## src/rtl/lr_shift_feed_if.sv

```systemverilog
// Command stream into the shift feed stage and head-of-queue stream toward the shifter.
interface lr_shift_feed_if #(
    parameter int width = 8
);
    localparam int sw = $clog2(width);

    logic             in_valid;
    logic             in_ready;
    logic [width-1:0] in_bits;
    logic [sw:0]      in_shift;
    logic             in_dir;

    logic             sh_valid;
    logic             sh_ready;
    logic [width-1:0] sh_bits;
    logic [sw-1:0]    sh_shift;
    logic             sh_dir;

    modport master (
        output in_valid, in_bits, in_shift, in_dir, sh_ready,
        input  in_ready, sh_valid, sh_bits, sh_shift, sh_dir
    );

    modport slave (
        input  in_valid, in_bits, in_shift, in_dir, sh_ready,
        output in_ready, sh_valid, sh_bits, sh_shift, sh_dir
    );
endinterface

```

## src/rtl/lr_shift_feed.sv

```systemverilog
// Two-entry command FIFO feeding the left/right shifter.
// Over-range shift amounts are folded into an all-zero result at push time.
module lr_shift_feed #(
    parameter int width     = 8,
    parameter int cnt_width = 16
) (
    input  logic                 clk,
    input  logic                 rst,
    lr_shift_feed_if.slave       io,
    output logic [cnt_width-1:0] cnt_accepted,
    output logic [cnt_width-1:0] cnt_overrange
);
    localparam int sw = $clog2(width);
    localparam logic [sw:0] wlim = (sw+1)'(width);

    typedef struct packed {
        logic [width-1:0] bits;
        logic [sw-1:0]    shift;
        logic             dir;
    } cmd_t;

    typedef enum logic [1:0] {EMPTY, ONE, TWO} occ_t;

    occ_t state;
    cmd_t head, tail, incmd;
    logic sh_valid_q;
    logic push, pop, ovr;

    assign ovr = (io.in_shift >= wlim);

    // A full shift-out is all zeros, so store that directly with a legal amount.
    always_comb begin
        incmd.bits  = ovr ? '0 : io.in_bits;
        incmd.shift = ovr ? '0 : io.in_shift[sw-1:0];
        incmd.dir   = io.in_dir;
    end

    assign pop         = sh_valid_q && io.sh_ready;
    assign io.in_ready = (state != TWO) || pop;
    assign push        = io.in_valid && io.in_ready;

    assign io.sh_valid = sh_valid_q;
    assign io.sh_bits  = head.bits;
    assign io.sh_shift = head.shift;
    assign io.sh_dir   = head.dir;

    always_ff @(posedge clk or posedge rst) begin
        if (rst) begin
            state      <= EMPTY;
            head       <= '0;
            tail       <= '0;
            sh_valid_q <= 1'b0;
        end else begin
            case (state)
                EMPTY: if (push) begin
                    head       <= incmd;
                    state      <= ONE;
                    sh_valid_q <= 1'b1;
                end
                ONE: begin
                    if (push && pop) begin
                        head <= incmd;
                    end else if (push) begin
                        tail  <= incmd;
                        state <= TWO;
                    end else if (pop) begin
                        state      <= EMPTY;
                        sh_valid_q <= 1'b0;
                    end
                end
                TWO: if (pop) begin
                    head <= tail;
                    if (push) tail  <= incmd;
                    else      state <= ONE;
                end
                default: begin
                    state      <= EMPTY;
                    sh_valid_q <= 1'b0;
                end
            endcase
        end
    end

    always_ff @(posedge clk or posedge rst) begin
        if (rst) begin
            cnt_accepted  <= '0;
            cnt_overrange <= '0;
        end else if (push) begin
            cnt_accepted <= cnt_accepted + cnt_width'(1);
            if (ovr) cnt_overrange <= cnt_overrange + cnt_width'(1);
        end
    end
endmodule

```

## src/flat_wrapper.sv

```systemverilog
// flat-port wrapper written by rule: the top's interface ports become plain ports
module lr_shift_feed_flat 
#(
    parameter int width     = 8,
    parameter int cnt_width = 16
)
  (clk, rst, cnt_accepted, cnt_overrange, io_in_valid, io_in_bits, io_in_shift, io_in_dir, io_sh_ready, io_in_ready, io_sh_valid, io_sh_bits, io_sh_shift, io_sh_dir);
  lr_shift_feed_if #(.width(width)) io_i ();
  input  logic clk;
  input  logic rst;
  output logic [cnt_width-1:0] cnt_accepted;
  output logic [cnt_width-1:0] cnt_overrange;
  input wire logic [$bits(io_i.in_valid)-1:0] io_in_valid;
  input wire logic [$bits(io_i.in_bits)-1:0] io_in_bits;
  input wire logic [$bits(io_i.in_shift)-1:0] io_in_shift;
  input wire logic [$bits(io_i.in_dir)-1:0] io_in_dir;
  input wire logic [$bits(io_i.sh_ready)-1:0] io_sh_ready;
  output wire logic [$bits(io_i.in_ready)-1:0] io_in_ready;
  output wire logic [$bits(io_i.sh_valid)-1:0] io_sh_valid;
  output wire logic [$bits(io_i.sh_bits)-1:0] io_sh_bits;
  output wire logic [$bits(io_i.sh_shift)-1:0] io_sh_shift;
  output wire logic [$bits(io_i.sh_dir)-1:0] io_sh_dir;
  assign io_i.in_valid = io_in_valid;
  assign io_i.in_bits = io_in_bits;
  assign io_i.in_shift = io_in_shift;
  assign io_i.in_dir = io_in_dir;
  assign io_i.sh_ready = io_sh_ready;
  assign io_in_ready = io_i.in_ready;
  assign io_sh_valid = io_i.sh_valid;
  assign io_sh_bits = io_i.sh_bits;
  assign io_sh_shift = io_i.sh_shift;
  assign io_sh_dir = io_i.sh_dir;
  lr_shift_feed #(.width(width), .cnt_width(cnt_width)) u_core (.clk(clk), .rst(rst), .io(io_i), .cnt_accepted(cnt_accepted), .cnt_overrange(cnt_overrange));
endmodule
```

## config.mk

```make
export PLATFORM = ihp-sg13g2
export DESIGN_NAME = lr_shift_feed_flat
export DESIGN_NICKNAME = d
export VERILOG_FILES = /design/src/rtl/lr_shift_feed_if.sv /design/src/rtl/lr_shift_feed.sv /design/src/flat_wrapper.sv
export SDC_FILE = /design/constraint.sdc
export NUM_CORES = 1
export LEC_CHECK = 0
export ABC_AREA = 1
export BUFFER_PORTS_ARGS = -buffer_cell sg13g2_buf_2
export CELL_PAD_IN_SITES_DETAIL_PLACEMENT = 1
export CELL_PAD_IN_SITES_GLOBAL_PLACEMENT = 2
export CORE_MARGIN = 25
export CORE_UTILIZATION = 36
export DETAILED_ROUTE_END_ITERATION = 8
export PLACE_DENSITY_LB_ADDON = 0.1
export SLEW_MARGIN = 15
export SYNTH_ARGS = -nofsm -noshare
export SYNTH_HDL_FRONTEND = slang
export SYNTH_SLANG_ARGS = --single-unit
```

## constraint.sdc

```tcl
create_clock -name clk -period 1.75 [get_ports clk]
set_input_delay 0.175 -clock clk [delete_from_list [all_inputs] [get_ports clk]]
set_output_delay 0.175 -clock clk [all_outputs]
set_load 0.005 [all_outputs]
```

# Word-level counts from Yosys, hierarchy flattened
# Cells that the tools add are included.
[totals]
reg_bits = 59
in_bits = 17
out_inout_bits = 46
word_cells = 59
[classes]
addsub = 2
n_lt_le_gt_ge = 1
eq_ne = 11
mux = 22
bitwise = 1
reduce_logical = 12
[ops]
columns = ["operator", "count"]
rows = [
  ["two-way mux 12 bit", 6],
  ["one-hot mux 12 bit (3 select lines)", 1],
  ["adder 16 x 1 -> 16 bit (second input constant)", 2],
  ["one-hot mux 12 bit (2 select lines)", 1],
  ["two-way mux 2 bit", 6],
  ["AND reduction 5 bit", 2],
  ["two-way mux 8 bit", 1],
  ["!= test 2 x 1 -> 1 bit (second input constant)", 4],
  ["!= test 2 bit (second input constant)", 4],
  ["one-hot mux 2 bit (3 select lines)", 1],
  [">= comparator 4 bit (second input constant)", 1],
  ["two-way mux 1 bit", 4],
  ["AND reduction 4 bit", 1],
  ["logical AND 1 bit", 3],
  ["two-way mux 3 bit", 1],
  ["!= test 3 x 1 -> 1 bit (second input constant)", 1],
  ["one-hot mux 1 bit (3 select lines)", 1],
  ["AND reduction 3 bit", 1],
  ["nonzero test 3 bit", 1],
  ["== test 2 x 1 -> 1 bit (second input constant)", 1],
  ["== test 2 bit (second input constant)", 1],
  ["zero test 2 bit", 1],
  ["AND reduction 2 bit", 1],
  ["nonzero test 2 bit", 1],
  ["2 further kinds", 2],
]

# Depth between registers and ports, before layout
# Gate-level depths: netlist of run 1.
[depth]
ltp_word = 6
mapped_depth = 10
mapped_depth_nobuf = 10

# Worst setup path after synthesis of run 1
# No wires, ideal clock.
[synth_timing]
path_type = "register to register"
from = "reg u_core.state[0]"
to = "reg u_core.cnt_overrange[15]"
setup_ns = 0.119
arrival_time_ns = 1.234
t_required_ns = 1.631
setup_slack_ns = 0.397
stages_incl_launch_ff = 10
n_path_buf = 1
period_less_slack_ns = 1.353
path_cell_list = "dfrbpq_1 > buf_8 > nor2_2 > nand2_2 > nand3_1 > nor3_2 > nand4_1 > nor3_2 > nand3_1 > nand2_1"
[synth_between]
elab_chain_cells = 4
[synth_rtl]
columns = ["item", "line", "source"]
rows = [
  ["start, declared", "lr_shift_feed.sv:24", "occ_t state;"],
  ["start signal, assigned", "lr_shift_feed.sv:49", "state <= EMPTY;"],
  ["start signal, assigned", "lr_shift_feed.sv:57", "state <= ONE;"],
  ["start signal, assigned", "lr_shift_feed.sv:65", "state <= TWO;"],
  ["!= test 2 bit", "lr_shift_feed.sv:39", "assign io.in_ready = (state != TWO) || pop;"],
  ["logical OR 1 bit", "lr_shift_feed.sv:39", ""],
  ["via io_in_ready", "flat_wrapper.sv:18", "output wire logic [$bits(io_i.in_ready)-1:0] io_in_ready;"],
  ["logical AND 1 bit", "lr_shift_feed.sv:40", "assign push = io.in_valid && io.in_ready;"],
  ["AND reduction 2 bit (no line)", "--", ""],
  ["end signal, assigned", "lr_shift_feed.sv:90", "if (ovr) cnt_overrange <= cnt_overrange + cnt_width'(1);"],
  ["end, declared", "lr_shift_feed.sv:11", "output logic [cnt_width-1:0] cnt_overrange"],
]
# The timed path passes the listed nets, and every way through them passes these cells.
# A chain may end at the register's enable or synchronous reset.

# Final worst setup path of run 1
[layout_timing]
from = "reg u_core.state[0]"
to = "reg u_core.tail[11] (netlist bit)"
[layout_between]
elab_chain_cells = 6
word_cells_on_any_way = 14
cone_classes = "eq/ne: 5; mux: 4; reduce/logical: 5"
[layout_rtl]
columns = ["item", "line", "source"]
rows = [
  ["!= test 2 bit", "lr_shift_feed.sv:39", ""],
  ["logical OR 1 bit", "lr_shift_feed.sv:39", ""],
  ["logical AND 1 bit", "lr_shift_feed.sv:40", ""],
  ["two-way mux 12 bit / logical AND 1 bit (equally long branches)", "--", ""],
  ["two-way mux 12 bit, or another cell as far along", "--", ""],
  ["one-hot mux 12 bit (2 select lines) / AND reduction 3 bit (equally long branches)", "--", ""],
  ["end signal, assigned", "lr_shift_feed.sv:64", "tail <= incmd;"],
  ["end signal, assigned", "lr_shift_feed.sv:73", "if (push) tail <= incmd;"],
  ["end, declared", "lr_shift_feed.sv:25", "cmd_t head, tail, incmd;"],
]
# Parallel ways exist; a longest one is shown, timed or not. The select of a mux whose other input is x is not followed.

==> results.txt, run 1 <==
* Outcome: finished with violations
- Violated checks: fanout limit
* Cell Chain, Critical Path: nor2_2 -> nand2_2 -> nand2_1 -> buf_1 -> nor2_1 -> o21ai_1 -> buf_1 -> a21oi_1 -> a21oi_1
- Clock-pin slew was measured on the worst setup and hold paths at 0.03 ns.
- Number of distinct library cells after synthesis: 21
- Peak ir drop on the vdd network: 5.97 mV
* Fraction of power spent switching nets: 23.3%
* Antenna fix cells: 0
- Top_reg_cell synth: sg13g2_dfrbpq_1
- Crit end category: flop
* Initial cell density of the core: 37.2%
* Post-layout total power: 4.73 mW
* Time the final worst path needs with I/O delays and setup: 1.55 ns
* Final clock period utilization by the worst path: 88.7%
* Worst clock skew: 0.00581 ns
- TritonRoute pass-1 iters: 4
* Synth Cell Area: 0.00488 mm^2
- Number of fill cells in the layout: 915
* Class of the most critical hold timing path: in -> reg
* Combinational group share of total power: 20.5%
- Reg power frac: 56.4%
* Highest-count cells in the layout ignoring fill and taps: 62 x sg13g2_buf_2, 59 x sg13g2_dfrbpq_1, 42 x sg13g2_nor2_1
- Dividing total power by cell area gives a power density of 795 mW/mm^2.
- Average vias per placed instance: 5.41
* Actual transition at the worst max-transition pin: 0.324 ns
- The HPWL after detailed placement is 7700 um.
- Wire length of the first global-routing pass: 15500 um
- TritonCTS built the clock tree.
- Max-cap violations in this run came to 0.
* Insertion delay to the later sink of the worst-skew pair: 0.33 ns
* Largest net degree at the start of global routing: 17
- In this run, the clock network consumes 23.1% of the power.
* Switching power: 1.10 mW
- Headroom to the max-slew limit came out at 87.1%.
- Die span in x: 166 um
- The first routing iteration left 91 violations.
- Total internal power: 3.62 mW
* Flop and latch count out of synthesis: 59
- Num tapcells: 0
- The detail route stage leaves a number of antenna-violating nets equal to 0.
- The post-route netlist has 21.8% of its cells at a drive strength greater than 1.
- Setup violations remaining at the end of the flow were counted as 0.
* Num CTS Buffers: 17
- Maximum number of buffers from clock root to sink: 2
- The largest single stage delay on the critical path is 0.28 ns.
* Launching element of the worst setup path: u_core.state[0]
* Fin. Hold Viols: 0
- Slowest stage cell, crit path: sg13g2_o21ai_1
* Final standard cell utilization of the core: 45.3%
* Total GRT Usage: 4.99%
- For this design, the CTS-stage hold fixing added 0 buffers.
* Fmax achieved: 0.645 GHz
- Wire length on Metal4: 7 um
- Number of clock sinks: 59
- Final weighted congestion in routability-driven placement: 0.487
- Die extent in y: 166 um
- CORE AREA: 0.0131 mm^2
- For this run, the number of Yosys warnings is 1.
- Kind of start point of the critical path: flop
* Number of instances in the synthesized netlist: 288
- By startpoint and endpoint, the worst setup path is classified as reg -> reg.
* Most frequent standard cell in the layout excluding fill and tap cells: sg13g2_buf_2
- Dividing the detail-routed wire length by the instance count gives 25.2 um.
- Arrival time at the worst endpoint: 1.75 ns
- Post-synthesis to final-layout area growth: 21.9%
- Number of non-filler instances in the completed layout: 386
* Highest layer used for signal routing: Metal4
* Bufs and invs on worst path: 2
- Detailed-route DRC error count: 0
* Die area: 0.0277 mm^2
- After the last flow step, the layout net total stands at 400.
- At the worst endpoint, the required time is 1.95 ns.
- Summed over all cells, the static leakage comes to 447 nW.
* Unrepaired setup endpoints after global routing: no
* Net count after synthesis: 305
- Via count of the first global-routing pass: 2395
- In the final timing run, aggregate negative setup slack is 0 ns.
- Antenna violations before repair: 0
- The H-tree was split into 4 levels.
- For this run, the register share of the synthesized area comes to 59.2%.
* Routed length on Metal2: 5280 um
- After detailed placement, the design holds a cell count of 364.
- Wire length reported by the detailed router: 9730 um
- The max-slew violation total from the final report came to 0.
- Input and output buffers added on the ports amount to 62.
- The startpoint identified for the worst register-to-register timing path is u_core.state[0].
- Maximum fanout encountered on the critical timing path: 8
- Number of max-fanout violations in the final report: 1
- Post-CTS resize count: 0
- WL Metal3: 4440 um
- Summed over all layers, the global routing overflow is 0.
* Clock Root Buffer: sg13g2_buf_4
- Cell class contributing the biggest share of worst-path delay: compound AO/OA/AOI/OAI gates
- In this run the most critical hold path is launched from io_in_bits[7].
- For this design the top-level I/O count stands at 63.
- Detailed routing inserted a total of 2090 vias.
* Number of setup buffers added after CTS: 0
* Std-Cell Rows: 30
- The average instance in the mapped netlist occupies 16.9 um^2.
metrics by stage:
stage	cell area, um^2	worst slack [ns]	hold WS, ns
after floorplan	4880	0.332	0.268
after global placement	5530	0.220	0.270
after detailed placement	5530	0.174	0.275
after CTS	5950	0.156	0.0509
after global routing	5950	0.0158	0.0459
final	5950	0.198	0.0625
power by group through the flow:
stage	Sequential, mW	Combinational [mW]	Clock, mW
2_1_floorplan	2.65	0.594	0
3_3_place_gp	2.68	0.983	0
3_5_place_dp	2.70	0.996	0
4_1_cts	2.68	1.01	1.12
5_1_grt	2.72	1.12	1.18
6_report	2.67	0.970	1.09
state kept, by name, indices dropped and copies added (netlist names):
name	count
u_core.tail	12
u_core.io.sh_dir	1
u_core.io.sh_bits	8
u_core.io.sh_shift	3
u_core.cnt_accepted	16
u_core.state	2
u_core.cnt_overrange	16
u_core.io.sh_valid	1
final cells by class:
| type | count | area (um^2) | area share, % |
|---|---|---|---|
| Multi-Input combinational cell | 185 | 1720 | 28.9 |
| Timing Repair Buffer | 86 | 737 | 12.4 |
| Clock buffer | 17 | 392 | 6.59 |
| Inverter | 34 | 185 | 3.11 |
| Sequential cell | 59 | 2890 | 48.6 |
| Clock inverter | 5 | 27.2 | 0.458 |
worst register-to-register path, delay by kind of cell, from the launching register on:
kind                   cells  stage delay, ns
buffers and inverters      2            0.39
AOI/OAI and AO/OA          3            0.42
DFF                        1            0.24
and+or+nand+nor            4            0.38
per-layer routing:
layer,vias up,track usage (%)
Metal1,1159,-
Metal2,927,12.1
Metal3,4,8.30
Metal4,0,0
Metal5,-,0
cells in the mapped netlist (2+ instances only):
master,number,area (um^2)
sg13g2_dfrbpq_1,59,2890
sg13g2_a21oi_1,37,336
sg13g2_buf_1,9,65.3
sg13g2_nor2_2,2,21.8
sg13g2_nor4_1,2,21.8
sg13g2_o21ai_1,15,136
sg13g2_nand2_1,27,196
sg13g2_inv_1,34,185
sg13g2_nor2b_1,17,154
sg13g2_mux2_1,2,36.3
sg13g2_xor2_1,6,87.1
sg13g2_nor3_2,2,32.7
sg13g2_nand3_1,12,109
sg13g2_nand4_1,2,21.8
sg13g2_xnor2_1,15,218
sg13g2_nor2_1,42,305
logic make-up after synthesis:
group	share of synthesized area, %
buf+inv	5.61
xor+xnor	6.25
flops	59.2
compound gates	9.67
mux	0.743
simple gates	18.5
final timing paths:
path | to | slack [ns] | cells past startpoint
max | u_core.tail[11] | 0.20 | 9
min | u_core.tail[11] | 0.06 | 3
max reg2reg | u_core.tail[11] | 0.20 | 9
min reg2reg | u_core.cnt_accepted[15] | 0.28 | 1
max in group asynchronous | u_core.tail[7] | 1.12 | 4
min in group asynchronous | u_core.cnt_accepted[2] | 0.10 | 2
No activity file was read; power rests on OpenSTA's default activity.
==> run 2, diff against run 1 <==
--- a/config.mk
+++ b/config.mk
@@ -12,7 +12,7 @@
 export CORE_MARGIN = 25
 export CORE_UTILIZATION = 36
 export DETAILED_ROUTE_END_ITERATION = 8
-export PLACE_DENSITY_LB_ADDON = 0.1
+export PLACE_DENSITY = 0.78
 export SLEW_MARGIN = 15
 export SYNTH_ARGS = -nofsm -noshare
 export SYNTH_HDL_FRONTEND = slang
==> run 2 against run 1 <==
The run still ends with fanout limit unresolved; total power down 0.12%; design area is the same; highest routed layer unchanged; clock-buffer cell count stayed put; critical endpoint is now u_core.cnt_accepted[15]; first-iteration DRC count up 11%; via count fell by 0.29%; largest cell class unchanged; hold slack worse by 0.014 ns; die area unchanged; clock power about the same; global-route usage barely moved; sequential cell count stayed put.
==> results.txt, run 2 (same netlist as run 1, synthesis figures left out) <==
- Die area: 0.0277 mm^2
- Number of clock sinks: 59
* Combined area of the multi-input logic cells: 0.00172 mm^2
- In this run the deepest clock path goes through 2 buffers.
* Count of port buffers added during placement: 62
* Crit end category: flop
* CTS tree: done
- The initial utilization of the core area, before any placement, comes to 37.2%.
* Number of slew-limit violations in the final report: 0
- Setup violations remaining at the end of the flow were counted as 0.
* Fmax achieved: 0.672 GHz
- The detailed router finished its first iteration with 101 violations.
* Net count, final: 400
* Leakage: 446 nW
- Across all layers, the routed design uses 2084 vias.
- Kind of start point of the critical path: flop
- The path class of the tightest hold or removal check is in -> reg.
- Violated checks: fanout limit
- The sequential cells in the finished layout cover a total of 0.00289 mm^2.
- By startpoint and endpoint, the worst setup path is classified as reg -> reg.
* Number of max-cap violations: 0
- The largest registers in the layout are u_core.cnt_accepted: 16 flops, u_core.cnt_overrange: 16 flops, u_core.tail: 12 flops.
- 0 antenna diodes ended up in the layout.
* Worst slew margin relative to its limit: 85.5%
- At the end of routability-driven placement, the weighted congestion stood at 0.503.
* Insertion delay to the later sink of the worst-skew pair: 0.33 ns
- Outcome: finished with violations
- Post-synthesis to final-layout area growth: 21.9%
- Fin. Hold Viols: 0
- Crit path required time: 1.96 ns
- The core region is 0.0131 mm^2.
- Setup total negative slack: 0 ns
- In the final layout, the share of cells above drive strength 1 is 21.8%.
- Via count of the first global-routing pass: 2352
* Number of setup buffers added after CTS: 0
- Dividing total power by cell area gives a power density of 794 mW/mm^2.
* Number of max-fanout violations in the final report: 1
* Detailed-route DRC error count: 0
- Most frequent standard cell in the layout excluding fill and tap cells: sg13g2_buf_2
- Wire length of the first global-routing pass: 15500 um
- After clock tree synthesis, the flow added hold-fix buffers numbering 0.
- Largest net degree at the start of global routing: 17
* Std-Cell Rows: 30
- Global route total overflow: 0
- The floorplan step set the die height to 166 um.
* Unrepaired setup endpoints after global routing: no
- Placed cells: 364
* Register clock-pin slew on the reported worst setup and hold paths: 0.03 ns
- Actual transition at the worst max-transition pin: 0.364 ns
- WL Metal3: 4360 um
* Wire length reported by the detailed router: 9690 um
- The routed design could run at a clock period as short as 1.49 ns.
- VDD sags by at most 6.31 mV.
* Clock Root Buffer: sg13g2_buf_4
* Num tapcells: 0
- For this block, wires on Metal2 add up to 5300 um.
- Final HPWL from detailed placement: 7730 um
- Data arrives at the worst endpoint at 1.70 ns.
* Number of fill cells in the layout: 909
- Highest-count cells in the layout ignoring fill and taps: 62 x sg13g2_buf_2, 59 x sg13g2_dfrbpq_1, 42 x sg13g2_nor2_1
- Post-CTS resize count: 0
* Die span in x: 166 um
- Clock skew on the completed layout was measured at 0.00581 ns.
- After the flow finishes, the layout carries non-filler instances totaling 386.
* Antenna violations before repair: 0
- Total I/O pin count: 63
- Total GRT Usage: 5.01%
* Average vias per placed instance: 5.40
- Maximum fanout encountered on the critical timing path: 7
- After detailed routing, the Metal4 layer carries 29 um of wire.
* Number of routed nets with antenna violations: 0
- The first TritonRoute pass finished after 4 iterations.
- Final clock period utilization by the worst path: 85.1%
* Maximum level of the CTS H-tree: 4
- Average detailed-routed wire length per instance: 25.1 um
- Num CTS Buffers: 17
==> run 2: stage by stage <==
| step | setup WS (ns) | hold WS (ns) | util, % | power, mW | instance area [um^2] |
|---|---|---|---|---|---|
| finish | 0.262 | 0.0483 | 45.3 | 4.72 | 5950 |
| global route | 0.0643 | 0.0424 | 45.3 | 5.03 | 5950 |
| CTS | 0.236 | 0.0355 | 45.3 | 4.81 | 5950 |
| detailed placement | 0.235 | 0.278 | 42.1 | 3.70 | 5530 |
| global placement | 0.263 | 0.271 | 42.1 | 3.66 | 5530 |
| floorplan | 0.332 | 0.268 | - | 3.24 | 4880 |
==> run 2: per-layer routing <==
metal / part of all wire [%] / global-route usage [%] / vias to the layer above
Metal5: 0 / 0 / -
Metal4: 0.30 / 0 / 0
Metal3: 45 / 8.19 / 8
Metal2: 55 / 12.3 / 912
Metal1: - / - / 1164
==> run 2: worst max-delay path, cell delays in order, from the launching register on <==
cell and delay, ns:
sg13g2_dfrbpq_1 0.26, sg13g2_nor2_2 0.08, sg13g2_nand2_2 0.06, sg13g2_nand2_1 0.19, sg13g2_nor2b_1 0.17, sg13g2_nand4_1 0.21
sg13g2_nor2b_1 0.18, sg13g2_nand3_1 0.12, sg13g2_xnor2_1 0.11
==> run 2: worst paths after layout <==
kind	cells after the start	start	end	slack, ns
setup / recovery	8	u_core.state[0]	u_core.cnt_accepted[15]	0.26
hold / removal	3	io_in_shift[2]	u_core.tail[3]	0.05
setup reg to reg	8	u_core.state[0]	u_core.cnt_accepted[15]	0.26
hold reg to reg	1	u_core.cnt_accepted[15]	u_core.cnt_accepted[15]	0.28
max in group asynchronous	4	rst	u_core.cnt_overrange[3]	1.11
min in group asynchronous	2	rst	u_core.cnt_accepted[1]	0.12
==> run 2: layout make-up <==
class | instances | area share (%)
Timing Repair Buffer | 86 | 12.4
Multi-Input combinational cell | 185 | 28.9
Clock inverter | 5 | 0.458
Sequential cell | 59 | 48.6
Clock buffer | 17 | 6.59
Inverter | 34 | 3.11
==> run 2: where the power goes <==
group | switching [mW] | internal, mW
clock network | 0.386 | 0.696
logic | 0.522 | 0.449
registers | 0.189 | 2.48
==> run 3, diff against run 2 <==
--- a/config.mk
+++ b/config.mk
@@ -7,12 +7,9 @@
 export LEC_CHECK = 0
 export ABC_AREA = 1
 export BUFFER_PORTS_ARGS = -buffer_cell sg13g2_buf_2
-export CELL_PAD_IN_SITES_DETAIL_PLACEMENT = 1
-export CELL_PAD_IN_SITES_GLOBAL_PLACEMENT = 2
-export CORE_MARGIN = 25
-export CORE_UTILIZATION = 36
+export CORE_UTILIZATION = 50
 export DETAILED_ROUTE_END_ITERATION = 8
-export PLACE_DENSITY = 0.78
+export PLACE_DENSITY = 0.72
 export SLEW_MARGIN = 15
 export SYNTH_ARGS = -nofsm -noshare
 export SYNTH_HDL_FRONTEND = slang
==> run 3 against run 2 <==
The flow still finishes with violations (fanout limit); highest routed layer unchanged; largest cell class unchanged; non-clock buffer count fell by 1; sequential share of layout area hardly changed; hold slack better by 0.0012 ns; via count grew 0.58%; cell count is 0.26% lower; clock skew is 0.0029 ns lower.
==> results.txt, run 3 (same netlist as run 1, synthesis figures left out) <==
- Class of the most critical hold timing path: in -> reg
- The H-tree was split into 4 levels.
- After detailed routing, the total wire length is 8230 um.
- Post-synthesis to final-layout area growth: 21.7%
* Fin. Hold Viols: 0
* Wire length on Metal4: 73 um
- In this run the cell area measured after placement is 0.00552 mm^2.
- Die span in x: 134 um
- Global route total overflow: 0
- Switching power: 1.08 mW
* Leakage: 247 nW
* Time the final worst path needs with I/O delays and setup: 1.54 ns
* Final standard cell utilization of the core: 63.9%
- In the final layout, the share of cells above drive strength 1 is 22.1%.
- Final weighted congestion in routability-driven placement: 0.498
- For this block, wires on Metal2 add up to 4520 um.
- After clock tree synthesis, the clock-pin slew on the worst setup and hold paths is 0.03 ns.
- Cell class contributing the biggest share of worst-path delay: simple AND/OR/NAND/NOR gates
* Most frequent standard cell in the layout excluding fill and tap cells: sg13g2_buf_2
- In this run the post-CTS setup repair buffer count came out at 0.
* Maximum fanout encountered on the critical timing path: 7
* Setup slack of the critical path after layout: 0.208 ns
* Via count of the first global-routing pass: 2188
* Hold_ws: 0.0495 ns
* Peak ir drop on the vdd network: 7.00 mV
* Number of slew-limit violations in the final report: 0
- Of the total power, the share spent switching nets is 22.9%.
- Die area: 0.0179 mm^2
- Endpoints failing setup: 0
- Number of clock sinks: 59
* Final HPWL from detailed placement: 6420 um
* Bufs and invs on worst path: 0
- Num tapcells: 0
- Cell repeated most along the worst path: sg13g2_nor3_2
* CORE AREA: 0.00930 mm^2
- Violated checks: fanout limit
* Die extent in y: 134 um
- Once layout is complete, the cells apart from fillers number 385.
- Placed cells: 363
- Total GRT Usage: 6.80%
- Fmax achieved: 0.649 GHz
* Crit end category: flop
- Max-cap violations in this run came to 0.
- Pwr dens: 792 mW/mm^2
* Registers with the highest flip-flop counts: u_core.cnt_accepted: 16 flops, u_core.cnt_overrange: 16 flops, u_core.tail: 12 flops
- The count of buffers added on input and output ports is 62.
- CTS placed an instance of sg13g2_buf_4 at the clock tree root.
- Number of routed nets with antenna violations: 0
* Worst slew margin relative to its limit: 80.9%
- Cell Chain, Critical Path: nor2_2 -> nand2_2 -> nand3_1 -> nor3_2 -> nand4_1 -> nor3_2 -> xor2_1
* CTS tree: done
* Total non-filler cell area in the finished layout: 0.00594 mm^2
* Starting DRT DRC Count: 79
- Highest layer used for signal routing: Metal4
- Average vias per placed instance: 5.44
* Average detailed-routed wire length per instance: 21.4 um
- Post-layout total power: 4.71 mW
* Hold buffers post-CTS: 0
- Post-Place Setup Slack: 0.206 ns
- Via count: 2096
* Wire length of the first global-routing pass: 13400 um
* Setup total negative slack: 0 ns
* Worst clock skew: 0.00294 ns
- Antenna fix cells: 0
- Detailed-route DRC error count: 0
- TritonRoute pass-1 iters: 4
- The initial utilization of the core area, before any placement, comes to 52.5%.
- Antenna violations before repair: 0
- Slowest stage cell, crit path: sg13g2_nand4_1
- After layout, the worst path uses 88.1% of the clock period.
- Sequential cells account for 56.7% of the total power.
* Critical setup path kind: reg -> reg
- The internal portion of the total power is 3.63 mW.
- Clock tree synthesis inserted a total of 17 buffers.
- Maximum number of buffers from clock root to sink: 2
* Stage delay of the slowest cell on the critical path: 0.30 ns
- The library cells used most frequently in the layout, excluding fill and tap cells, are 63 x sg13g2_buf_2, 59 x sg13g2_dfrbpq_1, 42 x sg13g2_nor2_1.
* Arrival time at the worst endpoint: 1.74 ns
- Net count, final: 399
- At the pin with the least slew margin, the transition time is 0.479 ns.
* Insertion delay to the later sink of the worst-skew pair: 0.33 ns
- The number of max-fanout violations in the final report was 1.
* Post-CTS resize count: 0
* Unrepaired setup endpoints after global routing: no
* Clock power frac: 22.9%
- Std-Cell Rows: 25
* Largest net degree at the start of global routing: 17
* Total I/O pin count: 63
* Outcome: finished with violations
- Kind of start point of the critical path: flop
* WL Metal3: 3630 um
* Crit path required time: 1.95 ns
- In this run, the combinational gates consume 20.5% of the power.
-- run 3: changes by cell type in the layout (fill, tap and decap cells not counted), sizes merged --
cell,before,now
buf,103,102
-- run 3: per-layer routing --
metal | global-route usage, % | vias to the layer above
Metal5 | 0 | -
Metal3 | 10.6 | 20
Metal4 | 0 | 0
Metal2 | 17.4 | 915
Metal1 | - | 1161
-- run 3: area by class of cell --
type	instances	area [um^2]
clock inverters	5	27.2
clock buffers	17	392
fillers	471	3360
repair buffers	85	731
inverters	34	185
flip-flops and latches	59	2890
multi-input cells	185	1720
-- run 3: final timing paths --
kind / from / end / slack [ns] / cells past startpoint
max: u_core.state[0] / u_core.cnt_overrange[14] / 0.21 / 7
min reg2reg: u_core.cnt_accepted[15] / u_core.cnt_accepted[15] / 0.28 / 1
max reg2reg: u_core.state[0] / u_core.cnt_overrange[14] / 0.21 / 7
max in group asynchronous: rst / u_core.io.sh_bits[5] / 1.11 / 4
min in group asynchronous: rst / u_core.cnt_accepted[8] / 0.12 / 2
min: io_in_shift[2] / u_core.tail[3] / 0.05 / 3
-- run 3: power by group through the flow --
stage | sequential [mW] | clock [mW] | combinational (mW)
floorplan | 2.65 | 0 | 0.594
global placement | 2.67 | 0 | 0.952
detailed placement | 2.69 | 0 | 0.975
CTS | 2.68 | 1.09 | 0.988
global route | 2.71 | 1.16 | 1.10
finish | 2.67 | 1.08 | 0.964
-- run 3: worst reg2reg max path, delay by kind of cell, from the launching register on --
family        cells  stage delay, ns
xor+xnor          1            0.14
simple gates      6            0.99
flops             1            0.26
